## src/rtl/reel_gfx_pkg.sv

```systemverilog
// rtl/reel_gfx_pkg.sv - shared sprite geometry, blitter state and address types
package reel_gfx_pkg;

    localparam int SPRITE_ROWS          = 64;
    localparam int SPRITE_WORDS_PER_ROW = 4;
    localparam int SPRITE_WORDS         = SPRITE_ROWS * SPRITE_WORDS_PER_ROW;

    typedef enum logic [1:0] {
        IDLE  = 2'd0,
        FETCH = 2'd1,
        DRAIN = 2'd2
    } blit_state_t;

    typedef logic [13:0] fb_addr_t;

endpackage

```

## src/rtl/latency_pipe.sv

```systemverilog
// rtl/latency_pipe.sv - fixed-depth shift pipe carrying a valid bit and a payload
//
// Ports:
//   clk, rst_n  clock, async active-low clear (valid bits only)
//   in_valid    valid pushed into stage 0
//   in_data     payload pushed into stage 0
//   out_valid   valid at the last stage (DEPTH cycles after push)
//   out_data    payload at the last stage
//   valid_vec   all stage valids, bit DEPTH-1 is the output stage
module latency_pipe #(
    parameter int DEPTH = 2,
    parameter int WIDTH = 14
) (
    input  logic             clk,
    input  logic             rst_n,
    input  logic             in_valid,
    input  logic [WIDTH-1:0] in_data,
    output logic             out_valid,
    output logic [WIDTH-1:0] out_data,
    output logic [DEPTH-1:0] valid_vec
);

    logic [DEPTH-1:0] vld;
    logic [WIDTH-1:0] dat [DEPTH];

    always_ff @(posedge clk or negedge rst_n) begin
        if (!rst_n) begin
            vld <= '0;
        end else begin
            vld[0] <= in_valid;
            for (int i = 1; i < DEPTH; i++) begin
                vld[i] <= vld[i-1];
            end
        end
    end

    // Payload is never reset: it is only observed when its valid bit is set.
    always_ff @(posedge clk) begin
        dat[0] <= in_data;
        for (int i = 1; i < DEPTH; i++) begin
            dat[i] <= dat[i-1];
        end
    end

    assign out_valid = vld[DEPTH-1];
    assign out_data  = dat[DEPTH-1];
    assign valid_vec = vld;

endmodule

```

## src/rtl/reel_blitter.sv

```systemverilog
// rtl/reel_blitter.sv - copies a 64x64 1bpp reel sprite from ROM into the framebuffer
//
// Optional build macro: REEL_BLITTER_INVERT_EN adds the invert input.
//
// Ports:
//   clk, rst_n   clock, async active-low reset
//   start        one-cycle blit request, sampled only when idle
//   dst_base     framebuffer word address of the sprite's top-left word
//   scroll       source row rotation 0..63
//   invert       (macro only) latched at start, inverts all written data
//   busy         high while a blit is in progress
//   done         pulses with the final framebuffer write
//   rom_addr     sprite ROM address {src_row, col}
//   rom_data     ROM data, valid ROM_LATENCY cycles after rom_addr
//   fb_wr_en     framebuffer write enable
//   fb_addr      framebuffer word address
//   fb_din       framebuffer write data
module reel_blitter
    import reel_gfx_pkg::*;
#(
    parameter int ROM_LATENCY  = 2,
    parameter int FB_ADDR_W    = 14,
    parameter int FB_ROW_WORDS = 40
) (
    input  logic                 clk,
    input  logic                 rst_n,
    input  logic                 start,
    input  logic [FB_ADDR_W-1:0] dst_base,
    input  logic [5:0]           scroll,
`ifdef REEL_BLITTER_INVERT_EN
    input  logic                 invert,
`endif
    output logic                 busy,
    output logic                 done,
    output logic [7:0]           rom_addr,
    input  logic [15:0]          rom_data,
    output logic                 fb_wr_en,
    output logic [FB_ADDR_W-1:0] fb_addr,
    output logic [15:0]          fb_din
);

    localparam logic [ROM_LATENCY-1:0] LAST_STAGE = ROM_LATENCY'(1) << (ROM_LATENCY - 1);

    blit_state_t          state, state_nxt;
    logic [5:0]           row, scroll_q;
    logic [1:0]           col;
    logic [FB_ADDR_W-1:0] base_q, row_base;
    logic                 inv_q;
    logic                 last_issue;
    logic                 pipe_out_valid;
    logic [FB_ADDR_W-1:0] pipe_out_addr;
    logic [ROM_LATENCY-1:0] pipe_vld;
    logic                 pipe_last_word;
    logic [5:0]           src_row;

    assign last_issue     = (row == 6'd63) && (col == 2'd3);
    // Only the output stage is occupied: this is the final write of the blit.
    assign pipe_last_word = pipe_out_valid && ((pipe_vld & ~LAST_STAGE) == '0);
    assign src_row        = row + scroll_q;

    always_ff @(posedge clk or negedge rst_n) begin
        if (!rst_n) begin
            state <= IDLE;
        end else begin
            state <= state_nxt;
        end
    end

    always_comb begin
        state_nxt = state;
        case (state)
            IDLE:    if (start)          state_nxt = FETCH;
            FETCH:   if (last_issue)     state_nxt = DRAIN;
            DRAIN:   if (pipe_last_word) state_nxt = IDLE;
            default:                     state_nxt = IDLE;
        endcase
    end

    // Counters freeze on the last issue so rom_addr holds during DRAIN.
    always_ff @(posedge clk or negedge rst_n) begin
        if (!rst_n) begin
            row      <= '0;
            col      <= '0;
            row_base <= '0;
            base_q   <= '0;
            scroll_q <= '0;
            inv_q    <= 1'b0;
        end else if (state == IDLE && start) begin
            row      <= '0;
            col      <= '0;
            row_base <= '0;
            base_q   <= dst_base;
            scroll_q <= scroll;
`ifdef REEL_BLITTER_INVERT_EN
            inv_q    <= invert;
`else
            inv_q    <= 1'b0;
`endif
        end else if (state == FETCH && !last_issue) begin
            col <= col + 2'd1;
            if (col == 2'd3) begin
                row      <= row + 6'd1;
                row_base <= row_base + FB_ADDR_W'(FB_ROW_WORDS);
            end
        end
    end

    latency_pipe #(
        .DEPTH (ROM_LATENCY),
        .WIDTH (FB_ADDR_W)
    ) u_pipe (
        .clk       (clk),
        .rst_n     (rst_n),
        .in_valid  (state == FETCH),
        .in_data   (base_q + row_base + FB_ADDR_W'(col)),
        .out_valid (pipe_out_valid),
        .out_data  (pipe_out_addr),
        .valid_vec (pipe_vld)
    );

    always_comb begin
        busy     = (state != IDLE);
        done     = (state == DRAIN) && pipe_last_word;
        rom_addr = {src_row, col};
        fb_wr_en = pipe_out_valid;
        fb_addr  = pipe_out_valid ? pipe_out_addr : '0;
        fb_din   = pipe_out_valid ? (rom_data ^ {16{inv_q}}) : 16'h0000;
    end

endmodule

```

## config.mk

```make
export PLATFORM = asap7
export DESIGN_NAME = reel_blitter
export DESIGN_NICKNAME = d
export VERILOG_FILES = /design/src/rtl/reel_gfx_pkg.sv /design/src/rtl/latency_pipe.sv /design/src/rtl/reel_blitter.sv
export SDC_FILE = /design/constraint.sdc
export NUM_CORES = 1
export LEC_CHECK = 0
export BUFFER_PORTS_ARGS = -buffer_cell BUFx2_ASAP7_75t_R
export CAP_MARGIN = 30
export CORE_ASPECT_RATIO = 0.9
export CORE_MARGIN = 1
export CORE_UTILIZATION = 50
export CORNER = BC
export CTS_CLUSTER_DIAMETER = 30
export CTS_CLUSTER_SIZE = 30
export DETAILED_ROUTE_END_ITERATION = 7
export GPL_TIMING_DRIVEN = 0
export MAX_ROUTING_LAYER = M5
export PLACE_DENSITY = 0.76
export SLEW_MARGIN = 20
export SYNTH_ARGS = -nofsm -noshare
export SYNTH_HDL_FRONTEND = slang
export SYNTH_SLANG_ARGS = --single-unit
```

## constraint.sdc

```tcl
# times in ps, capacitances in fF
create_clock -name clk -period 520 [get_ports clk]
set_input_delay 104 -clock clk [delete_from_list [all_inputs] [get_ports clk]]
set_output_delay 104 -clock clk [all_outputs]
set_load 10 [all_outputs]
```

-- Word level (Yosys, flattened, before mapping)
Memory sizes are Yosys's and may differ from the RTL's.
Cells that the tools add are included.
Widths: inputs -> output; s select.
- add/sub/neg operators: 6
- equal/unequal tests: 7
- multiplexer cells: 14
- reductions and logical operators: 13
- operators with widths (kind ; number):
    $mux 14 ; 4
    $mux 6 ; 3
    $mux 16 ; 1
    $add 14x14->14 ; 1
    $add 14x2->14 ; 1
    $add 14x6->14 const B ; 1
    $mux 2 ; 5
    $add 6x1->6 const B ; 1
    $add 6x6->6 ; 1
    $eq 6x6->1 const B ; 1
    $ne 2x2->1 const B ; 3
    $pmux 2 s3 ; 1
    $reduce_bool 2->1 ; 3
    $logic_and 1x1->1 ; 5
    $eq 2x2->1 const B ; 2
    $logic_not 2->1 ; 2
    $reduce_and 3->1 ; 1
    $add 2x1->2 const B ; 1
    $eq 2x1->1 const B ; 1
    $reduce_and 2->1 ; 1
    $logic_not 1->1 ; 1
- register bits after elaboration: 46
- memory bits (writable): 28
- bits of input ports: 39
- output and inout bits: 41
- memories kept: 1
- memories (name ; depth ; width ; read ports ; clocked after Yosys merged registers in ; wr ports ; RTL line ; text):
    u_pipe.dat ; 2 ; 14 ; 2 ; 0 ; 2 ; latency_pipe.sv:24 ; logic [WIDTH-1:0] dat [DEPTH];

-- Logic depth before layout (Yosys ltp)
Gate-level depths: netlist of the first run.
- depth after elaboration: 6
- mapped depth: 11
- depth with buffers taken out: 10

-- Hierarchy
Synthesis of the first run repeated with hierarchy kept, for this count alone.
- cells, all modules: 425
- area total of the unflattened synthesis: 58.626 um^2
- modules (own cells, without submodules) (module ; instances ; cells each ; area an instance (um^2) ; seq. area each (um^2)):
    reel_blitter ; 1 ; 349 ; 46.379 ; 15.542
    latency_pipe ; 1 ; 76 ; 12.247 ; 8.923

-- Worst setup path before layout of the first run
No wires, ideal clock.
- path type: register -> output
- start: reg row[0]
- end: out rom_addr[6]
- data arrival time: 293.8 ps
- setup slack: 122.2 ps
- stages on the path, launching flop included: 9
- cell sequence: DFFASRHQNx1 -> BUFx6f -> NOR2x1 -> FAx1 -> INVx1 -> FAx1 -> INVx1 -> FAx1 -> FAx1
- cells in the longest elaborated chain, start to end: 1
- RTL lines (element ; RTL line ; text):
    start: declaration ; reel_blitter.sv:45 ; logic [5:0] row, scroll_q;
    start signal: assignment ; reel_blitter.sv:102 ; row <= row + 6'd1;
    $add 6x6->6 ; reel_blitter.sv:59 ; assign src_row = row + scroll_q;
    end: declaration ; reel_blitter.sv:35 ; output logic [7:0] rom_addr,
No other way between the ends.

-- Worst setup path after layout of the first run
- start: reg row[0]
- end: out rom_addr[7]
Same word-level chain as after synthesis.

==> results of run 1 <==
[flip-flops by register name (all words and copies together) (netlist names)]
signal	count
col	2
row	6
scroll_q	6
row_base	11
state	2
u_pipe.dat	28
base_q	14
u_pipe.valid_vec	2
[cells by family after synthesis]
logic type               count (synthesis)  synth area share [%]
AO/OA/AOI/OAI                           67                  12.6
XOR/XNOR                                41                  11.9
adder cells (fa/ha/maj)                 12                  3.72
buffers and inverters                   68                  7.10
flip-flops                              71                  43.7
other                                    1                0.0780
AND/OR/NAND/NOR                        129                  21.0
[final cells by class]
type,instances,area (um^2),area share (%)
timing repair buffer,79,5.76,8.55
multi-input combinational,249,27.6,40.9
clock inverter,4,0.277,0.411
tap,72,2.10,3.12
sequential,71,24.5,36.3
buffer,24,2.04,3.03
inverter,44,1.94,2.88
clock buffer,12,1.34,1.99
tie,43,1.88,2.79
[power by group through the flow]
stage	clock (mW)	sequential [mW]	combinational (mW)
global placement	0	0.374	0.690
floorplan	0	0.371	0.611
detailed placement	0	0.375	0.697
global route	0.146	0.373	0.723
CTS	0.141	0.369	0.699
finish	0.138	0.369	0.696
[worst min path at each step]
stage | end | slack (ps) | from | cells past startpoint
6_report | u_pipe.dat[0][20]$_DFF_P_ | 26 | u_pipe.dat[0][6]$_DFF_P_ | 1
2_1_floorplan | u_pipe.dat[0][14]$_DFF_P_ | 28 | u_pipe.dat[0][0]$_DFF_P_ | 1
3_5_place_dp | u_pipe.dat[0][14]$_DFF_P_ | 28 | u_pipe.dat[0][0]$_DFF_P_ | 1
3_3_place_gp | u_pipe.dat[0][18]$_DFF_P_ | 28 | u_pipe.dat[0][4]$_DFF_P_ | 1
5_1_grt | u_pipe.dat[0][20]$_DFF_P_ | 27 | u_pipe.dat[0][6]$_DFF_P_ | 1
4_1_cts | u_pipe.dat[0][20]$_DFF_P_ | 27 | u_pipe.dat[0][6]$_DFF_P_ | 1
[stage by stage]
step / cells / instance area, um^2 / setup slack, ps / total power [mW]
3_5_place_dp: 582 / 65.7 / 170 / 1.07
5_1_grt: 598 / 67.4 / 108 / 1.24
2_1_floorplan: 431 / 57.9 / 122 / 0.983
4_1_cts: 598 / 67.4 / 118 / 1.21
6_report: 598 / 67.4 / 120 / 1.20
3_3_place_gp: 582 / 65.7 / 174 / 1.06
[layer usage]
metal	global-route usage, %	wire length, um
M7	-	0
M4	2.67	83
M5	2.61	52
M2	16.2	345
M6	-	0
M3	15.6	459
[cells in the final DEF, fill, tap and decap left out]
master and n:
XNOR2x1 5, AO32x1 2, OA211x2 4, AOI211x1 2, TIEHIx1 43, OR5x2 1, AND2x2 31, NAND2x1 12
NAND3x1 1, OA21x2 14, AO21x1 30, INVx1 43, AND2x4 1, MAJx2 5, BUFx4 9, XNOR2x2 21
OA31x2 1, INVx3 3, NOR2x1 44, AND3x1 6, AND4x1 2, BUFx5 1, DFFASRHQNx1 43, OR5x1 4
DFFHQNx1 28, XOR2x2 15, AND4x2 2, FAx1 7, OR3x1 10, INVx2 2, OR2x2 9, AOI22x1 1
BUFx3 4, BUFx6f 2, OAI22x1 3, BUFx4f 2, BUFx12 1, BUFx2 96, OR4x1 6, OAI21x1 10
==> impl_metrics.py, run 1 <==
metrics = {
    "status": {
        "outcome": "finished, final reports clean",
    },
    "layout": {
        "drive_above_1_share_pct": 42.6,
        "utilization_pct": 62.3,
        "diodes": 0,
        "area_growth_pct": 20.2,
        "fillers": 560,
        "nets": 567,
    },
    "yosys": {
        "synth_commonest_cells": "44 x NOR2x1, 43 x DFFASRHQNx1, 43 x INVx1, 31 x AND2x2, 30 x AO21x1",
        "synth_largest_area_cell": "DFFASRHQNx1",
        "yosysWarnings": 1,
        "synthArstFlopShare_pct": 60.6,
        "yosys.area.top_type_share_pct": 29.1,
        "syn_area_um2": 56.0,
        "yosys.cell_count.top_type": "NOR2x1",
        "ys_ff_latch": 71,
        "synth.avg_cell_area_um2": 0.144,
        "synth_area_leaders": "DFFASRHQNx1 29%, DFFHQNx1 15%, NOR2x1 6.9%, XNOR2x2 6.0%, AND2x2 4.8%",
        "yosys.cell_types.count": 36,
        "synth_ff_type": "DFFASRHQNx1",
        "synth.yosys.seq_area_share_pct": 43.7,
        "netlist_instances": 389,
    },
    "routing": {
        "drtIter0Drc": 66,
        "drc": 0,
        "vias_per_cell": 5.95,
        "dr.pass1.iters": 4,
        "drt_wl_total_um": 940,
        "vias": 3559,
        "postRouteAntennaNets": 0,
        "wl_per_cell_um": 1.57,
    },
    "floorplan": {
        "top_level_ports": 80,
        "die_w_um": 13.2,
        "die_h_um": 12.0,
        "rows": 36,
        "die_area_um2": 158,
        "start_util_pct": 51.8,
        "core_area_um2": 108,
    },
    "sta": {
        "rsz0062_at_grt": "false",
        "fin_skew_ps": 3.56,
        "period_share_pct": 76.9,
        "max_freq_ghz": 2.50,
        "max-slew-margin-rel_pct": 55.9,
        "setup_violations": 0,
        "timing.hold.ws_ps": 26.1,
        "tightest_slew_ps": 141,
        "hold_viol_final": 0,
        "drv_slew": 0,
        "setup-tns-final_ps": 0,
        "layout_min_cycle_time_ps": 400,
    },
    "worst_setup_path": {
        "rr_startpoint": "col[1]$_DFFE_PN0P_",
        "crit_start": "row[0]$_DFFE_PN0P_",
        "cp_max_fo": 8,
        "crit_type": "reg -> out",
        "critPathCapture": "rom_addr[7]",
        "rrSetupSlack_ps": 217,
        "start_kind": "flip-flop",
        "rr_worst_depth": 11,
        "cpPeakStageDelay_ps": 43,
        "reg2reg_to": "u_pipe.dat[0][13]$_DFF_P_",
        "cp.buffers_inverters": 4,
        "cp_cell_sequence": "BUFx6f, NOR2x1, FAx1, INVx1, FAx1, INVx1, FAx1, FAx1, XNOR2x2, XNOR2x2, BUFx2",
        "path_common_cell": "FAx1",
        "cp.required_ps": 416,
        "critPathTopFamily": "adder cells",
        "end_kind": "output pin",
        "critical_path_depth": 11,
        "slowest_stage": "DFFASRHQNx1",
        "worstPathArrival_ps": 296,
    },
    "cts": {
        "cts-buffers-inserted": 9,
        "hold_buffers": 0,
        "clkTransAtPathRegs_ps": 17,
        "root_buffer": "BUFx4",
        "cts_setup_buffers": 0,
        "clk_latency_ps": 47,
        "clock-sinks": 71,
        "clk_path_buf_depth": 2,
        "ctsHtreeMaxLevel": 3,
        "cts_tree": "done",
        "cts-resized-gates": 0,
    },
    "placement": {
        "gp_congestion": 0.577,
        "hpwl_um": 739,
        "portBuffers": 79,
    },
    "power_and_ir_drop": {
        "combPwrFrac_pct": 57.9,
        "power.density_nw_per_um2": 17900,
        "ir_drop_mv": 7.67,
        "p_clk_share_pct": 11.5,
        "switching_share_pct": 42.4,
        "intPower_uw": 692,
        "switchingPower_uw": 510,
        "pwr-share-seq_pct": 30.6,
        "leakagePower_nw": 38.1,
    },
    "global_route": {
        "grt_pass1_vias": 3510,
        "grt_start_max_net_pins": 44,
        "overflow": 0,
        "grt_usage_pct": 9.88,
        "grt_pass1_wl_mm": 1.58,
    },
    "job": {
        "drv_cap": 0,
    },
    "hold_path": {
        "hold_class": "reg -> reg",
    },
}
(Power assumes the default switching activity.)
==> run 2, diff against run 1 <==
PLACE_DENSITY = 0.79   (was 0.76)
clock period = 330 ps   (was 520 ps; I/O delays follow)
==> impl_metrics.py, run 2 (synthesized netlist as in run 1, its figures left out) <==
metrics = {
    "layout": {
        "largest_reg_flops": 28,
        "drive_above_1_share_pct": 43.0,
        "design_area_um2": 67.5,
        "diodes": 0,
        "utilization_pct": 62.4,
        "area_growth_pct": 20.4,
        "reg_top3": "u_pipe.dat x28, base_q x14, row_base x11",
        "nets": 569,
        "regMostFlops": "u_pipe.dat",
        "layout_commonest_cell": "BUFx2",
        "final_cell_mix": "93 x BUFx2, 43 x INVx1, 43 x NOR2x1, 43 x DFFASRHQNx1, 43 x TIEHIx1",
    },
    "routing": {
        "postRouteAntennaNets": 0,
        "m2_length_um": 356,
        "drtIter0Drc": 44,
        "wl_m3_um": 470,
        "drt_wl_total_um": 942,
        "dr.pass1.iters": 4,
        "vias": 3632,
        "vias_per_cell": 6.05,
        "m4_length_um": 63,
        "wl_per_cell_um": 1.57,
        "drc": 0,
    },
    "placement": {
        "place_area_um2": 65.7,
        "portBuffers": 79,
        "gp_congestion": 0.605,
        "hpwl_um": 728,
    },
    "cts": {
        "cts_tree": "done",
        "cts-buffers-inserted": 9,
        "root_buffer": "BUFx4",
        "clk_path_buf_depth": 2,
        "clkTransAtPathRegs_ps": 18,
        "hold_buffers": 0,
        "clk_latency_ps": 47,
        "ctsHtreeMaxLevel": 3,
        "clock-sinks": 71,
    },
    "hold_path": {
        "worstHoldPathCells": 1,
        "hp-start": "u_pipe.dat[0][4]$_DFF_P_",
        "holdPathEnd": "u_pipe.dat[0][18]$_DFF_P_",
        "hold_class": "reg -> reg",
    },
    "power_and_ir_drop": {
        "power.density_nw_per_um2": 28000,
        "ir_drop_mv": 12.1,
        "pwr-share-seq_pct": 30.6,
        "intPower_mw": 1.08,
        "p_clk_share_pct": 10.8,
        "switchingPower_uw": 810,
        "switching_share_pct": 42.8,
        "combPwrFrac_pct": 58.6,
        "leakagePower_nw": 38.1,
    },
    "floorplan": {
        "die_h_um": 12.0,
        "core_area_um2": 108,
        "rows": 36,
        "die_area_um2": 158,
        "start_util_pct": 51.8,
        "top_level_ports": 80,
        "die_w_um": 13.2,
    },
    "sta": {
        "rsz0062_at_grt": "true",
        "setup_violations": 1,
        "hold_viol_final": 0,
        "period_share_pct": 105,
        "max-slew-margin-rel_pct": 55.1,
        "tightest_slew_ps": 144,
        "fin_skew_ps": 3.34,
        "worst_slack_ps": -17.0,
        "drv_slew": 0,
        "layout_min_cycle_time_ps": 347,
        "max_freq_ghz": 2.88,
    },
    "worst_setup_path": {
        "crit_type": "reg -> out",
        "reg2reg_to": "u_pipe.dat[0][13]$_DFF_P_",
        "rrSetupSlack_ps": 26,
        "worstPathArrival_ps": 281,
        "cp.required_ps": 264,
        "start_kind": "flip-flop",
        "rr_startpoint": "col[1]$_DFFE_PN0P_",
        "cp_max_fo": 2,
        "end_kind": "output pin",
        "rr_worst_depth": 11,
    },
    "global_route": {
        "grt_pass1_vias": 3539,
        "grt_start_max_net_pins": 44,
        "use_m3_pct": 15.5,
        "m4_usage_pct": 2.30,
        "grtUsagem2_pct": 16.1,
        "grt_pass1_wl_mm": 1.58,
        "grt-busiest-layer": "M2",
        "grt_usage_pct": 9.83,
        "overflow": 0,
    },
    "status": {
        "outcome": "finished with violations",
        "violations": "setup timing",
    },
    "job": {
        "drv_cap": 0,
    },
}
-- run 2: cell count changes in the layout (fill, tap and decap cells not counted), sizes merged --
cell,delta
BUF,+1
INV,+1
-- run 2: area by class of cell --
class,count,area [um^2]
inverter,44,1.94
clock buffer,11,1.15
timing repair buffer,82,6.11
multi-input combinational,249,27.6
clock inverter,5,0.335
tap,72,2.10
tie,43,1.88
buffer,23,1.90
sequential,71,24.5
fill,535,40.6
-- run 2: metrics by stage --
step                setup slack (ps)  power (mW)  setup TNS, ps  hold WS [ps]  instances
floorplan                      -29.8        1.55          -29.8          28.2        431
finish                         -17.0        1.89          -17.0          25.7        600
detailed placement              16.7        1.69              0          28.4        582
CTS                            -23.3        1.91          -23.3          26.4        601
global placement                21.6        1.68              0          28.2        582
global route                   -28.2        1.95          -31.5          26.7        600
-- run 2: timing repair --
item / CTS / global route
setup buffers: 3 / 0
setup endpoints to repair: 2 / 2
endpoints found under the hold margin: 0 / 0
pin swaps: 2 / 2
gates resized for setup: 5 / 0
-- run 2: power by group through the flow --
stage	Sequential, mW	Clock [mW]	Combinational (mW)
after global routing	0.587	0.216	1.15
after floorplan	0.585	0	0.963
final	0.580	0.203	1.11
after detailed placement	0.591	0	1.10
after global placement	0.590	0	1.09
after CTS	0.579	0.206	1.12
-- run 2: worst max-delay path by stage --
stage	end	start	cells after the start	slack, ps
floorplan	rom_addr[6]	row[0]$_DFFE_PN0P_	8	-30
global placement	rom_addr[7]	row[0]$_DFFE_PN0P_	11	22
detailed placement	rom_addr[7]	row[0]$_DFFE_PN0P_	11	17
CTS	rom_addr[7]	row[0]$_DFFE_PN0P_	11	-23
global route	rom_addr[7]	row[0]$_DFFE_PN0P_	10	-28
finish	rom_addr[7]	scroll_q[0]$_DFFE_PN0P_	10	-17
-- run 2: worst max-delay path, stage by stage (launching register included) --
cell	delay, ps
DFFASRHQNx1	50
NOR2x2	13
FAx1	16
INVx1	13
FAx1	17
INVx1	12
FAx1	23
FAx1	21
XNOR2x2	26
XNOR2x2	26
BUFx6f	16
-- run 2: layer usage --
| layer | share of wire, % | vias to the layer above |
|---|---|---|
| M6 | 0 | 0 |
| M7 | 0 | - |
| M5 | 5.4 | 0 |
| M1 | - | 1444 |
| M3 | 50 | 211 |
| M4 | 6.7 | 68 |
| M2 | 38 | 1909 |
==> run 3, diff against run 2 <==
CELL_PAD_IN_SITES_DETAIL_PLACEMENT = 1   (was not set)
CELL_PAD_IN_SITES_GLOBAL_PLACEMENT = 2   (was not set)
CORE_UTILIZATION = 34   (was 50)
PLACE_DENSITY = 0.8   (was 0.79)
==> impl_metrics.py, run 3 (synthesized netlist as in run 1, its figures left out) <==
metrics = {
    "cts": {
        "clk_path_buf_depth": 2,
        "clk_latency_ps": 47,
        "ctsHtreeMaxLevel": 3,
        "cts-buffers-inserted": 9,
        "clkTransAtPathRegs_ps": 16,
        "clock-sinks": 71,
        "cts_tree": "done",
        "root_buffer": "BUFx4",
    },
    "global_route": {
        "grt_pass1_vias": 3689,
        "overflow": 0,
        "grt_start_max_net_pins": 44,
        "grt_usage_pct": 8.08,
        "grt_pass1_wl_mm": 1.74,
    },
    "floorplan": {
        "die_h_um": 14.2,
        "top_level_ports": 80,
        "die_area_um2": 220,
        "start_util_pct": 34.9,
        "core_area_um2": 160,
        "rows": 44,
        "die_w_um": 15.5,
    },
    "layout": {
        "final_cell_mix": "94 x BUFx2, 44 x NOR2x1, 43 x INVx1, 43 x DFFASRHQNx1, 43 x TIEHIx1",
        "area_growth_pct": 21.4,
        "largest_reg_flops": 28,
        "reg_top3": "u_pipe.dat x28, base_q x14, row_base x11",
        "nets": 570,
        "layout_commonest_cell": "BUFx2",
        "diodes": 0,
        "fin_cells": 617,
        "design_area_um2": 68.1,
        "drive_above_1_share_pct": 42.9,
        "regMostFlops": "u_pipe.dat",
    },
    "placement": {
        "gp_congestion": 0.520,
        "portBuffers": 79,
        "place_inst": 598,
        "hpwl_um": 838,
        "place_area_um2": 66.2,
    },
    "routing": {
        "wl_per_cell_um": 1.73,
        "wl_m3_um": 521,
        "m2_length_um": 403,
        "drtIter0Drc": 58,
        "drt_wl_total_mm": 1.07,
        "postRouteAntennaNets": 0,
        "m4_length_um": 82,
        "vias_per_cell": 5.88,
        "vias": 3626,
        "dr.pass1.iters": 2,
        "drc": 0,
    },
    "worst_setup_path": {
        "cp_cell_sequence": "INVx1, FAx1, INVx1, FAx1, INVx1, FAx1, FAx1, XNOR2x2, XNOR2x2, BUFx6f",
        "critical_path_depth": 10,
        "cp.buffers_inverters": 4,
        "cp_max_fo": 4,
        "start_kind": "flip-flop",
        "crit_type": "reg -> out",
        "rr_worst_depth": 11,
        "slowest_stage": "DFFASRHQNx1",
        "end_kind": "output pin",
        "reg2reg_to": "u_pipe.dat[0][13]$_DFF_P_",
        "critPathTopFamily": "adder cells",
        "cp.required_ps": 264,
        "rr_startpoint": "col[1]$_DFFE_PN0P_",
        "worstPathArrival_ps": 284,
        "rrSetupSlack_ps": 26,
        "crit_start": "row[1]$_DFFE_PN0P_",
        "cpPeakStageDelay_ps": 51,
        "path_common_cell": "FAx1",
    },
    "sta": {
        "max-slew-margin-rel_pct": 53.7,
        "tightest_slew_ps": 148,
        "drv_slew": 0,
        "worst_slack_ps": -19.8,
        "setup_violations": 1,
        "layout_min_cycle_time_ps": 350,
        "max_freq_ghz": 2.86,
        "timing.hold.ws_ps": 26.9,
        "fin_skew_ps": 2.70,
        "hold_viol_final": 0,
        "period_share_pct": 106,
        "rsz0062_at_grt": "true",
    },
    "power_and_ir_drop": {
        "ir_drop_mv": 5.20,
        "power.density_nw_per_um2": 28000,
        "leakagePower_nw": 38.3,
    },
    "status": {
        "outcome": "finished with violations",
        "violations": "setup timing",
    },
    "hold_path": {
        "worstHoldPathCells": 1,
        "hold_class": "reg -> reg",
        "hp-start": "u_pipe.dat[0][3]$_DFF_P_",
        "holdPathEnd": "u_pipe.dat[0][17]$_DFF_P_",
    },
    "job": {
        "drv_cap": 0,
    },
}
run 3: cell count changes in the layout (fill, tap and decap cells not counted), sizes merged:
cell	previous run	this run
BUF	116	117
run 3: repair_timing:
item	CTS	global route
hold buffers	0	0
setup endpoints to repair	2	3
setup buffers	2	2
gates resized for setup	4	0
pin swaps	3	5
run 3: through the flow:
step                setup WS, ps  utilization [%]  power, mW  setup TNS (ps)
floorplan                  -29.8                -       1.55           -29.8
global placement            17.8             41.3       1.69               0
detailed placement          16.3             41.3       1.70               0
CTS                        -29.0             42.4       1.92           -34.9
global route               -34.2             42.4       1.97           -43.1
finish                     -19.8             42.4       1.90           -19.8
run 3: final cells by class:
type,count,area (um^2)
timing repair buffer,83,6.20
tap,88,2.57
buffer,23,1.90
fill,1007,92.3
inverter,44,1.94
sequential,71,24.5
tie,43,1.88
clock buffer,11,1.22
clock inverter,5,0.335
multi-input combinational,249,27.6
run 3: worst max path at each step:
stage / slack [ps] / end
floorplan: -30 / rom_addr[6]
global placement: 18 / rom_addr[7]
detailed placement: 16 / rom_addr[7]
CTS: -29 / rom_addr[7]
global route: -34 / rom_addr[7]
finish: -20 / rom_addr[7]
run 3: power breakdown:
| group | switching [mW] | internal (mW) | total (mW) | leakage [nW] |
|---|---|---|---|---|
| sequential | 0.0755 | 0.506 | 0.581 | 9.11 |
| clock | 0.117 | 0.0957 | 0.212 | 1.17 |
| combinational | 0.619 | 0.491 | 1.11 | 28.0 |
run 3: layer usage:
metal	vias to the layer above	part of all wire, %	global-route usage, %
M6	0	0	-
M5	0	5.4	2.01
M4	63	7.7	2.77
M7	-	0	-
M1	1448	-	-
M3	154	49	12.7
M2	1961	38	12.8
